===== config.mk =====
export PLATFORM = asap7
export DESIGN_NAME = board_led_spi_rx_flat
export DESIGN_NICKNAME = d
export VERILOG_FILES = /design/src/rtl/board_led_spi_rx_pkg.sv /design/src/rtl/board_led_spi_rx_if.sv /design/src/rtl/board_led_spi_rx_sync_edge.sv /design/src/rtl/board_led_spi_rx.sv /design/src/flat_wrapper.sv
export SDC_FILE = /design/constraint.sdc
export NUM_CORES = 1
export LEC_CHECK = 0
export BUFFER_PORTS_ARGS = -buffer_cell BUFx3_ASAP7_75t_R
export CORE_MARGIN = 1
export CORE_UTILIZATION = 49
export CORNER = BC
export DETAILED_ROUTE_END_ITERATION = 10
export PLACE_DENSITY = 0.7
export SLEW_MARGIN = 20
export SYNTH_ARGS = -nofsm -noshare
export SYNTH_HDL_FRONTEND = slang
export SYNTH_SLANG_ARGS = --single-unit

===== constraint.sdc =====
# times in ps, capacitances in fF
create_clock -name clk -period 1040 [get_ports clk]
set_clock_uncertainty 20 [all_clocks]
set_input_delay 208 -clock clk [delete_from_list [all_inputs] [get_ports clk]]
set_output_delay 208 -clock clk [all_outputs]
set_load 2 [all_outputs]

===== src/rtl/board_led_spi_rx_pkg.sv =====
`default_nettype none
// ============================================================================
// Module   : board_spi_pkg
// Purpose  : Shared constants and types for the board LED SPI receiver.
//            FRAME_BITS is shared with the board-state transmitter.
// Contents : FRAME_BITS, spi_rx_state_t, cnt_width() helper.
// Revision : 1.0 - initial release
// ============================================================================
package board_spi_pkg;

    localparam int FRAME_BITS = 64;

    typedef enum logic [1:0] {
        IDLE  = 2'd0,
        SHIFT = 2'd1,
        CHECK = 2'd2
    } spi_rx_state_t;

    // Counter must hold 0..bits inclusive so saturation at FRAME_BITS is visible.
    function automatic int cnt_width(input int bits);
        return $clog2(bits + 1);
    endfunction

endpackage
`default_nettype wire


===== src/rtl/board_led_spi_rx_if.sv =====
`default_nettype none
// ============================================================================
// Module   : board_led_spi_rx_if
// Purpose  : MCU-facing SPI pins plus the committed LED mask outputs.
// Signals  : sck, sdi, load       MCU -> FPGA (asynchronous to clk)
//            ledMask, frameValid, frameErr, busy   receiver outputs
// Modports : master = MCU / stimulus side, slave = receiver side.
// Revision : 1.0 - initial release
// ============================================================================
interface board_led_spi_rx_if #(
    parameter int FRAME_BITS = 64
);
    logic                  sck;
    logic                  sdi;
    logic                  load;
    logic [FRAME_BITS-1:0] ledMask;
    logic                  frameValid;
    logic                  frameErr;
    logic                  busy;

    modport master (
        output sck, sdi, load,
        input  ledMask, frameValid, frameErr, busy
    );

    modport slave (
        input  sck, sdi, load,
        output ledMask, frameValid, frameErr, busy
    );
endinterface
`default_nettype wire


===== src/rtl/board_led_spi_rx_sync_edge.sv =====
`default_nettype none
// ============================================================================
// Module   : sync_edge
// Purpose  : SYNC_STAGES-deep flip-flop synchronizer with rise/fall detect
//            computed on the synchronized signal.
// Ports    : clk, reset (async, active-high), d (async input)
//            q (synchronized), rise / fall (one-clk pulses)
// Revision : 1.0 - initial release
// ============================================================================
module sync_edge #(
    parameter int SYNC_STAGES = 2
) (
    input  logic clk,
    input  logic reset,
    input  logic d,
    output logic q,
    output logic rise,
    output logic fall
);
    logic [SYNC_STAGES-1:0] sync_q;
    logic                   prev_q;

    always_ff @(posedge clk or posedge reset) begin
        if (reset) begin
            sync_q <= '0;
            prev_q <= 1'b0;
        end else begin
            sync_q <= {sync_q[SYNC_STAGES-2:0], d};
            prev_q <= sync_q[SYNC_STAGES-1];
        end
    end

    assign q    = sync_q[SYNC_STAGES-1];
    assign rise =  q & ~prev_q;
    assign fall = ~q &  prev_q;
endmodule
`default_nettype wire


===== src/rtl/board_led_spi_rx.sv =====
`default_nettype none
// ============================================================================
// Module   : board_led_spi_rx
// Purpose  : Oversampled SPI receiver (MCU -> FPGA) for the 64-square LED
//            mask. A frame commits only if exactly FRAME_BITS sck rises
//            arrive while load is high; otherwise frameErr pulses.
// Ports    : clk   - system clock (>= 4x sck)
//            reset - asynchronous, active-high
//            bus   - board_led_spi_rx_if.slave (sck/sdi/load in,
//                    ledMask/frameValid/frameErr/busy out)
// Revision : 1.0 - initial release
// ============================================================================
module board_led_spi_rx #(
    parameter int FRAME_BITS  = board_spi_pkg::FRAME_BITS,
    parameter int SYNC_STAGES = 2
) (
    input  logic                    clk,
    input  logic                    reset,
    board_led_spi_rx_if.slave       bus
);
    import board_spi_pkg::*;

    localparam int CNT_W = cnt_width(FRAME_BITS);

    // ------------------------------------------------------------------
    // Input synchronization. sdi goes through the same depth as sck so
    // the sampled data lines up with the detected sck rise.
    // ------------------------------------------------------------------
    logic sck_s, sck_rise, sck_fall;
    logic load_s, load_rise, load_fall;
    logic [SYNC_STAGES-1:0] sdi_sync_q;
    logic sdi_s;

    sync_edge #(.SYNC_STAGES(SYNC_STAGES)) u_sck_sync (
        .clk   (clk),
        .reset (reset),
        .d     (bus.sck),
        .q     (sck_s),
        .rise  (sck_rise),
        .fall  (sck_fall)
    );

    sync_edge #(.SYNC_STAGES(SYNC_STAGES)) u_load_sync (
        .clk   (clk),
        .reset (reset),
        .d     (bus.load),
        .q     (load_s),
        .rise  (load_rise),
        .fall  (load_fall)
    );

    always_ff @(posedge clk or posedge reset) begin
        if (reset) begin
            sdi_sync_q <= '0;
        end else begin
            sdi_sync_q <= {sdi_sync_q[SYNC_STAGES-2:0], bus.sdi};
        end
    end

    assign sdi_s = sdi_sync_q[SYNC_STAGES-1];

    // Level outputs and sck fall are not needed by the receiver.
    logic w_unused_ok;
    assign w_unused_ok = ^{sck_s, sck_fall, load_s};

    // ------------------------------------------------------------------
    // FSM, shift register, saturating counter, overflow flag, outputs
    // ------------------------------------------------------------------
    spi_rx_state_t          state_q,  state_d;
    logic [FRAME_BITS-1:0]  shreg_q,  shreg_d;
    logic [CNT_W-1:0]       cnt_q,    cnt_d;
    logic                   ovf_q,    ovf_d;
    logic [FRAME_BITS-1:0]  mask_q,   mask_d;
    logic                   valid_q,  valid_d;
    logic                   err_q,    err_d;
    logic                   busy_q;

    always_comb begin
        state_d = state_q;
        shreg_d = shreg_q;
        cnt_d   = cnt_q;
        ovf_d   = ovf_q;
        mask_d  = mask_q;
        valid_d = 1'b0;
        err_d   = 1'b0;

        unique case (state_q)
            IDLE: begin
                if (load_rise) begin
                    state_d = SHIFT;
                    cnt_d   = '0;
                    ovf_d   = 1'b0;
                end
            end
            SHIFT: begin
                // A bit arriving together with load fall still belongs to
                // the frame: shift/count happen before leaving SHIFT.
                if (sck_rise) begin
                    shreg_d = {shreg_q[FRAME_BITS-2:0], sdi_s};
                    if (cnt_q == CNT_W'(FRAME_BITS)) begin
                        ovf_d = 1'b1;
                    end else begin
                        cnt_d = cnt_q + CNT_W'(1);
                    end
                end
                if (load_fall) begin
                    state_d = CHECK;
                end
            end
            CHECK: begin
                state_d = IDLE;
                if ((cnt_q == CNT_W'(FRAME_BITS)) && !ovf_q) begin
                    mask_d  = shreg_q;
                    valid_d = 1'b1;
                end else begin
                    err_d   = 1'b1;
                end
            end
            default: begin
                state_d = IDLE;
            end
        endcase
    end

    always_ff @(posedge clk or posedge reset) begin
        if (reset) begin
            state_q <= IDLE;
            shreg_q <= '0;
            cnt_q   <= '0;
            ovf_q   <= 1'b0;
            mask_q  <= '0;
            valid_q <= 1'b0;
            err_q   <= 1'b0;
            busy_q  <= 1'b0;
        end else begin
            state_q <= state_d;
            shreg_q <= shreg_d;
            cnt_q   <= cnt_d;
            ovf_q   <= ovf_d;
            mask_q  <= mask_d;
            valid_q <= valid_d;
            err_q   <= err_d;
            // Registered from next state so busy tracks SHIFT exactly.
            busy_q  <= (state_d == SHIFT);
        end
    end

    assign bus.ledMask    = mask_q;
    assign bus.frameValid = valid_q;
    assign bus.frameErr   = err_q;
    assign bus.busy       = busy_q;
endmodule
`default_nettype wire

===== src/flat_wrapper.sv =====
// flat-port wrapper written by rule: the top's interface ports become plain ports
module board_led_spi_rx_flat import board_spi_pkg::*;
#(
    parameter int FRAME_BITS  = board_spi_pkg::FRAME_BITS,
    parameter int SYNC_STAGES = 2
)
  (clk, reset, bus_sck, bus_sdi, bus_load, bus_ledMask, bus_frameValid, bus_frameErr, bus_busy);
  board_led_spi_rx_if #(.FRAME_BITS(FRAME_BITS)) bus_i ();
  input  logic clk;
  input  logic reset;
  input wire logic [$bits(bus_i.sck)-1:0] bus_sck;
  input wire logic [$bits(bus_i.sdi)-1:0] bus_sdi;
  input wire logic [$bits(bus_i.load)-1:0] bus_load;
  output wire logic [$bits(bus_i.ledMask)-1:0] bus_ledMask;
  output wire logic [$bits(bus_i.frameValid)-1:0] bus_frameValid;
  output wire logic [$bits(bus_i.frameErr)-1:0] bus_frameErr;
  output wire logic [$bits(bus_i.busy)-1:0] bus_busy;
  assign bus_i.sck = bus_sck;
  assign bus_i.sdi = bus_sdi;
  assign bus_i.load = bus_load;
  assign bus_ledMask = bus_i.ledMask;
  assign bus_frameValid = bus_i.frameValid;
  assign bus_frameErr = bus_i.frameErr;
  assign bus_busy = bus_i.busy;
  board_led_spi_rx #(.FRAME_BITS(FRAME_BITS), .SYNC_STAGES(SYNC_STAGES)) u_core (.clk(clk), .reset(reset), .bus(bus_i));
endmodule

* After elaboration in Yosys (flattened, before gate mapping)
Index checks and enable logic that the tools add are counted.
Word-level totals: register bits 149, input port bits 5, output and inout bits 67, word-level logic and storage cells 51
Cells by class: add/sub/neg operators 1, equal/unequal tests 8, multiplexer cells 15, bitwise operators 6, reduce and logical (&&, ||, !) cells 8
Operators with widths (number):
- $mux 7 | 3
- $pmux 7 s2 | 1
- $reduce_and 4->1 | 2
- $add 7x1->7 const B | 1
- $eq 7x7->1 const B | 1
- $mux 1 | 7
- $ne 2x1->1 const B | 3
- $eq 2x1->1 const B | 2
- $mux 2 | 2
- $pmux 2 s2 | 1
- $reduce_and 2->1 | 2
- $and 1x1->1 | 3
- $not 1->1 | 3
- $eq 2x2->1 const B | 1
- $logic_not 2->1 | 1
- $ne 2x2->1 const B | 1
- $pmux 1 s2 | 1
- $reduce_bool 2->1 | 1
- $logic_and 1x1->1 | 1
- $logic_not 1->1 | 1

* Depth between registers and ports, before layout
Gate-level depths: netlist of the first run.
word-level depth 5, depth in mapped cells 7, depth with buffers taken out 4

* Modules after synthesis
Synthesis of the first run repeated with hierarchy kept, for this count alone.
Second synthesis, totals: cells, all modules 581, area total of the unflattened synthesis 95.995 sq um
Modules (own cells, without submodules):
- board_led_spi_rx | instances 1, cells each 563, area each 92.816 sq um, seq. area each 53.829 sq um
- sync_edge | instances 2, cells each 9, area each 1.589 sq um, seq. area each 1.137 sq um

* Least setup slack after synthesis of the first run
No wires, ideal clock.
path type flip-flop to output port, start reg u_core.state_q[0] (netlist name), end out bus_busy, arrival time 69.3 ps, data required time 812.0 ps, path slack 742.7 ps, cell stages (with the launch flop) 2, path buffers 0, path through DFFASRHQNx1 INVx2
RTL lines:
- to (decl) | RTL line flat_wrapper.sv:17 | output wire logic [$bits(bus_i.busy)-1:0] bus_busy;

* Worst setup path after layout of the first run
start reg u_core.cnt_q[0], end reg u_core.mask_q[1], in the netlist u_core.bus.ledMask[1]
On the way: longest elaborated chain between the ends 3
Ends and longest elaborated chain:
- from (decl) | RTL line board_led_spi_rx.sv:71 | logic [CNT_W-1:0] cnt_q, cnt_d;
- from (signal assigned) | RTL line board_led_spi_rx.sv:138 | cnt_q <= cnt_d;
- $eq 7x7->1 | RTL line board_led_spi_rx.sv:112 | if ((cnt_q == CNT_W'(FRAME_BITS)) && !ovf_q) begin
- $logic_and 1x1->1 | RTL line board_led_spi_rx.sv:112
- $reduce_and 2->1 (no line)
- to (signal assigned) | RTL line board_led_spi_rx.sv:140 | mask_q <= mask_d;
- to (decl) | RTL line board_led_spi_rx.sv:73 | logic [FRAME_BITS-1:0] mask_q, mask_d;
Every way passes these cells. A chain may end at the register's enable or synchronous reset.

==> reports/qor.csv, run 1 <==
metric,value,unit
grt_pass1_vias,5506,
placed_area,107.4,µm²
yosys_warnings,1,
arrival,439,ps
wire_per_inst,1.731,µm
startpoint_type,register,
clock_latency,63,ps
netlist_top_cells_area,"DFFASRHQNx1, AOI21x1, OA21x2",
slew_headroom,27.31,%
fin_cells,889,
clk_path_buf_depth,2,
fin_crit_sh,39.84,%
dr.pass1.iters,3,
drc,0,
synth-main-ff-cell,DFFASRHQNx1,
preCtsSetupSlack,645.4,ps
min_to,u_core.u_load_sync.sync_q[1],
netlist.area_leader.share,59.36,%
ant_nets,0,
holdWs,9.902,ps
powerDensity,5081,mW/mm²
rrSetupSlack,626,ps
ctsHoldBuffers,0,
clk_pin_slew,11,ps
gp_congestion,0.5524,
dp_hpwl,982.4,µm
r2r_cells,5,
min_period,414.3,ps
async_flop_share,100.0,%
syn2layout_area_growth,19.55,%
core_area,190.4,µm²
hold_viol,0,
io_buffer_count,71,
min_path_cells,1,
worstSetupPathType,register to register,
timing.fmax,2413,MHz
num_antenna_cells,0,
tns,0,ps
dp_cells,857,
num-fill-cells,993,
wl_m4,132,µm
vdd_drop_max,0.001613,V
critical_path.startpoint,u_core.cnt_q[0],
synth_top_area_cell,DFFASRHQNx1,
cts_buffers,17,
drv_cap,0,
htreeDepth,4,
synthCells,569,
num_vias,5675,
die_area,252.4,µm²
p_total,574.1,µW
worst_slack,625.7,ps
tightest_slew,232.6,ps
p_leak,55.10,nW
post-cts-setup-buffers,0,
status,"finished, final reports clean",
routed_wl,1539,µm
vias_per_cell,6.384,
grt_pass1_wl,2608,µm
grt_usage,7.978,%
endpoint_kind,register,
synth_cell_type_count,25,
die_w,15.89,µm
synth_common_cells,"DFFASRHQNx1, AOI21x1, INVx1",
dr_wl_m3,772,µm
avgSynthCellArea,0.1661,µm²
cts.sinks,148,
worstPathRequired,1065,ps
setup-violations-final,0,
utilization,59.35,%
drt_iter0_markers,161,
reg2reg_to,u_core.bus.ledMask[1],
worstHoldStart,u_core.u_load_sync.sync_q[0],
start_util,49.65,%
num_rows,51,
final_cell_area,113.0,µm²
synth_area,94.51,µm²
die_h,15.89,µm
final_nets,779,
yosysSeqAreaShare,59.36,%
grt_overflow,0,
yosys.cell_count.top_type,DFFASRHQNx1,
rsz0062_at_grt,false,
crit_fanout,66,
cts_tree,built,
synth-seq-cells,148,
min_path_type,register to register,
wl_m2,590,µm
cts_resized,0,
grt_start_max_net_pins,87,
ios,72,
worst_r2r_startpoint,u_core.cnt_q[0],
cts-root-buf,BUFx4,
slew_violations,0,
drive_gt1_share,31.64,%
==> sequential cells by signal, indices dropped and copies added (netlist names), 2 cells and up <==
register	count
u_core.u_load_sync.sync_q	2
u_core.cnt_q	7
u_core.u_sck_sync.sync_q	2
u_core.sdi_sync_q	2
u_core.shreg_q	64
u_core.bus.ledMask	64
u_core.state_q	2
==> cell type report <==
class	instances	area, µm²	share of cell area (%)
Tap cell	102	2.974	2.633
Clock buffer	32	5.613	4.968
Timing Repair Buffer	75	6.561	5.807
Inverter	84	3.718	3.291
Sequential cell	148	56.10	49.66
Multi-Input combinational cell	300	31.54	27.91
Tie cell	148	6.474	5.730
==> worst max-delay path by stage <==
stage | end | cells past startpoint
5_1_grt | u_core.bus.ledMask[47] | 5
2_1_floorplan | u_core.bus.frameErr | 1
3_5_place_dp | u_core.bus.ledMask[52] | 5
3_3_place_gp | u_core.bus.ledMask[22] | 3
6_report | u_core.bus.ledMask[1] | 5
4_1_cts | u_core.bus.ledMask[52] | 5
==> routing by layer <==
layer,track usage [%],up-vias,part of all wire [%]
M1,-,2099,-
M2,18.17,3247,38
M3,15.87,276,50
M4,3.074,53,8.6
M5,2.270,0,2.8
M6,0,0,0
M7,0,-,0
==> cells in the final DEF, fill, tap and decap left out, drive strengths merged <==
| cell type | instances |
|---|---|
| DFFASRHQN | 148 |
| TIEHI | 148 |
| AOI21 | 130 |
| BUF | 107 |
| INV | 84 |
| AND2 | 67 |
| OA21 | 65 |
| AO21 | 6 |
| AND3 | 5 |
| AND4 | 4 |
| NAND2 | 4 |
| OR3 | 3 |
| OR4 | 3 |
| NOR2 | 3 |
| AOI22 | 2 |
| AO32 | 2 |
| OR2 | 2 |
| OR5 | 1 |
| OAI21 | 1 |
| OA211 | 1 |
| MAJ | 1 |
==> logic make-up (layout without fill, tap and decap cells) <==
| group | count (synthesis) | after routing | share of synthesized area (%) |
|---|---|---|---|
| compound gates | 207 | 207 | 24.42 |
| fa+ha+maj | 1 | 1 | 0.1388 |
| buf+inv | 120 | 191 | 7.313 |
| flops | 148 | 148 | 59.36 |
| other cells | 1 | 148 | 0.04628 |
| simple gates | 92 | 92 | 8.716 |
==> worst max-delay path, stage by stage (launching register included) <==
cell and delay, ps:
DFFASRHQNx1 58, NAND2x1 16, OR5x2 85, NOR2x2 88, BUFx3 69, AOI21x1 19
==> power by group <==
part	internal, mW	switching, mW	total [mW]
Combinational	0.0279	0.0328	0.0608
Sequential	0.233	0.0577	0.291
Clock	0.145	0.0774	0.222
(Power assumes the default switching activity.)
==> run 2, diff against run 1 <==
- clock period: 1040 -> 430 ps (I/O delays scaled with it)
==> run 2 against run 1 <==
Net effect: maximum frequency up 47%; highest routed layer unchanged; total power up 130%; wire length up 1.0%; design area about the same; largest cell class unchanged; worst hold slack better by 1.2 ps; combinational power up 150%; count of clock-buffer cells in the layout down 9; cell count up 0.67%.
==> reports/qor.csv, run 2 (same netlist as run 1, synthesis figures left out) <==
metric,value,unit,change
routed_wl,1555,µm,was 1539 µm
min_path_cells,1,,unchanged
grt_overflow,0,,unchanged
htreeDepth,4,,unchanged
cp_cell_sequence,INVx1 > OR4x2 > BUFx6f > AOI21x1,,was NAND2x1 > OR5x2 > NOR2x2 > BUFx3 > AOI21x1
fin_crit_sh,65.60,%,was 39.84%
min_period,282.1,ps,was 414.3 ps
critical_path.startpoint,u_core.state_q[1],,was u_core.cnt_q[0]
rrSetupSlack,148,ps,was 626 ps
die_w,15.89,µm,unchanged
arrival,308,ps,was 439 ps
ant_nets,0,,unchanged
grt_pass1_vias,5588,,was 5506
worst_r2r_startpoint,u_core.state_q[1],,was u_core.cnt_q[0]
timing.fmax,3545,MHz,was 2413 MHz
p_leak,55.36,nW,was 55.10 nW
drt_iter0_markers,173,,was 161
dp_hpwl,988.3,µm,was 982.4 µm
grt_start_max_net_pins,79,,was 87
status,"finished, final reports clean",,unchanged
critPathTopFamily,simple AND/OR/NAND/NOR gates,,unchanged
crit_fanout,40,,was 66
min_to,u_core.u_sck_sync.sync_q[1],,was u_core.u_load_sync.sync_q[1]
utilization,59.39,%,was 59.35%
cts-root-buf,BUFx4,,unchanged
slowest_stage,OR4x2,,was NOR2x2
slew_violations,0,,unchanged
post-cts-setup-buffers,0,,unchanged
r2r_cells,4,,was 5
gp_congestion,0.5388,,was 0.5524
num_vias,5740,,was 5675
dr.pass1.iters,4,,was 3
grt_pass1_wl,2653,µm,was 2608 µm
num-fill-cells,957,,was 993
powerDensity,11810,mW/mm²,was 5081 mW/mm²
clock_latency,62,ps,was 63 ps
ios,72,,unchanged
drive_gt1_share,32.16,%,was 31.64%
num_antenna_cells,0,,unchanged
clk_path_buf_depth,2,,unchanged
grt_usage,8.094,%,was 7.978%
drv_cap,0,,unchanged
start_util,49.65,%,unchanged
cts_tree,built,,unchanged
p_total,1.335,mW,was 574.1 µW
vdd_drop_max,0.003833,V,was 0.001613 V
endpoint_kind,register,,unchanged
setup-violations-final,0,,unchanged
syn2layout_area_growth,19.62,%,was 19.55%
core_area,190.4,µm²,unchanged
die_area,252.4,µm²,unchanged
cts_buffers,17,,unchanged
worstPathRequired,456,ps,was 1065 ps
reg2reg_to,u_core.shreg_q[12],,was u_core.bus.ledMask[1]
cp.depth,4,,was 5
die_h,15.89,µm,unchanged
slew_headroom,33.38,%,was 27.31%
hold_viol,0,,unchanged
crit_path_max_incr_delay,92,ps,was 88 ps
final_nets,786,,was 779
startpoint_type,register,,unchanged
io_buffer_count,71,,unchanged
tns,0,ps,unchanged
worstHoldStart,u_core.u_sck_sync.sync_q[0],,was u_core.u_load_sync.sync_q[0]
clk_pin_slew,11,ps,about the same
vias_per_cell,6.413,,was 6.384
final_cell_mix,"DFFASRHQNx1, TIEHIx1, AOI21x1",,unchanged
worst-path-buf-inv,2,,was 1
cts.sinks,148,,unchanged
wire_per_inst,1.737,µm,was 1.731 µm
tightest_slew,213.2,ps,was 232.6 ps
worstSetupPathType,register to register,,unchanged
num_rows,51,,unchanged
drc,0,,unchanged
rsz0062_at_grt,false,,unchanged
min_path_type,register to register,,unchanged
[run 2: cell type report]
type	count	area (µm²)	area share, %
clock buffers	23	4.228	3.740
multi-input cells	300	31.54	27.90
inverters	84	3.718	3.289
repair buffers	82	7.421	6.564
well taps	102	2.974	2.631
flip-flops and latches	148	56.10	49.63
tie cells	148	6.474	5.726
clock inverters	8	0.5978	0.5288
[run 2: how the worst max path moves through the flow]
stage / slack [ps] / to
after CTS: 150 / u_core.shreg_q[11]
after global routing: 139 / u_core.shreg_q[14]
after floorplan: 47 / u_core.bus.frameErr
after detailed placement: 152 / u_core.shreg_q[11]
final: 148 / u_core.shreg_q[12]
after global placement: 157 / u_core.shreg_q[11]
[run 2: power breakdown]
group          leakage [nW]  total, mW  internal (mW)  switching (mW)
registers              16.5      0.707          0.564           0.143
clock network          4.35      0.480          0.279           0.201
logic                  34.5      0.149         0.0692          0.0794
[run 2: repair_timing]
item                       in CTS  in global routing
hold endpoints to repair        1                  2
setup endpoints to repair       0                  0
hold buffers                    1                  2
gates resized for setup         0                  0
[run 2: worst reg2reg max path, stage by stage (launching register included)]
cell	delay, ps
DFFASRHQNx1	52
INVx1	24
OR4x2	92
BUFx6f	55
AOI21x1	24
[run 2: metal layers]
layer	track usage [%]	routed length [µm]
M7	0	0
M2	18.48	591
M6	0	0
M5	2.567	40
M4	2.693	121
M3	16.19	801
[run 2: metrics by stage]
stage	instances	cell area, µm²	setup WS [ps]	hold slack (ps)
after floorplan	716	100.9	46.99	10.83
after global placement	861	108.0	157.0	11.39
after detailed placement	861	108.0	152.5	11.30
after CTS	893	112.9	149.7	0.004718
after global routing	895	113.1	139.3	9.578
final	895	113.1	147.9	11.07
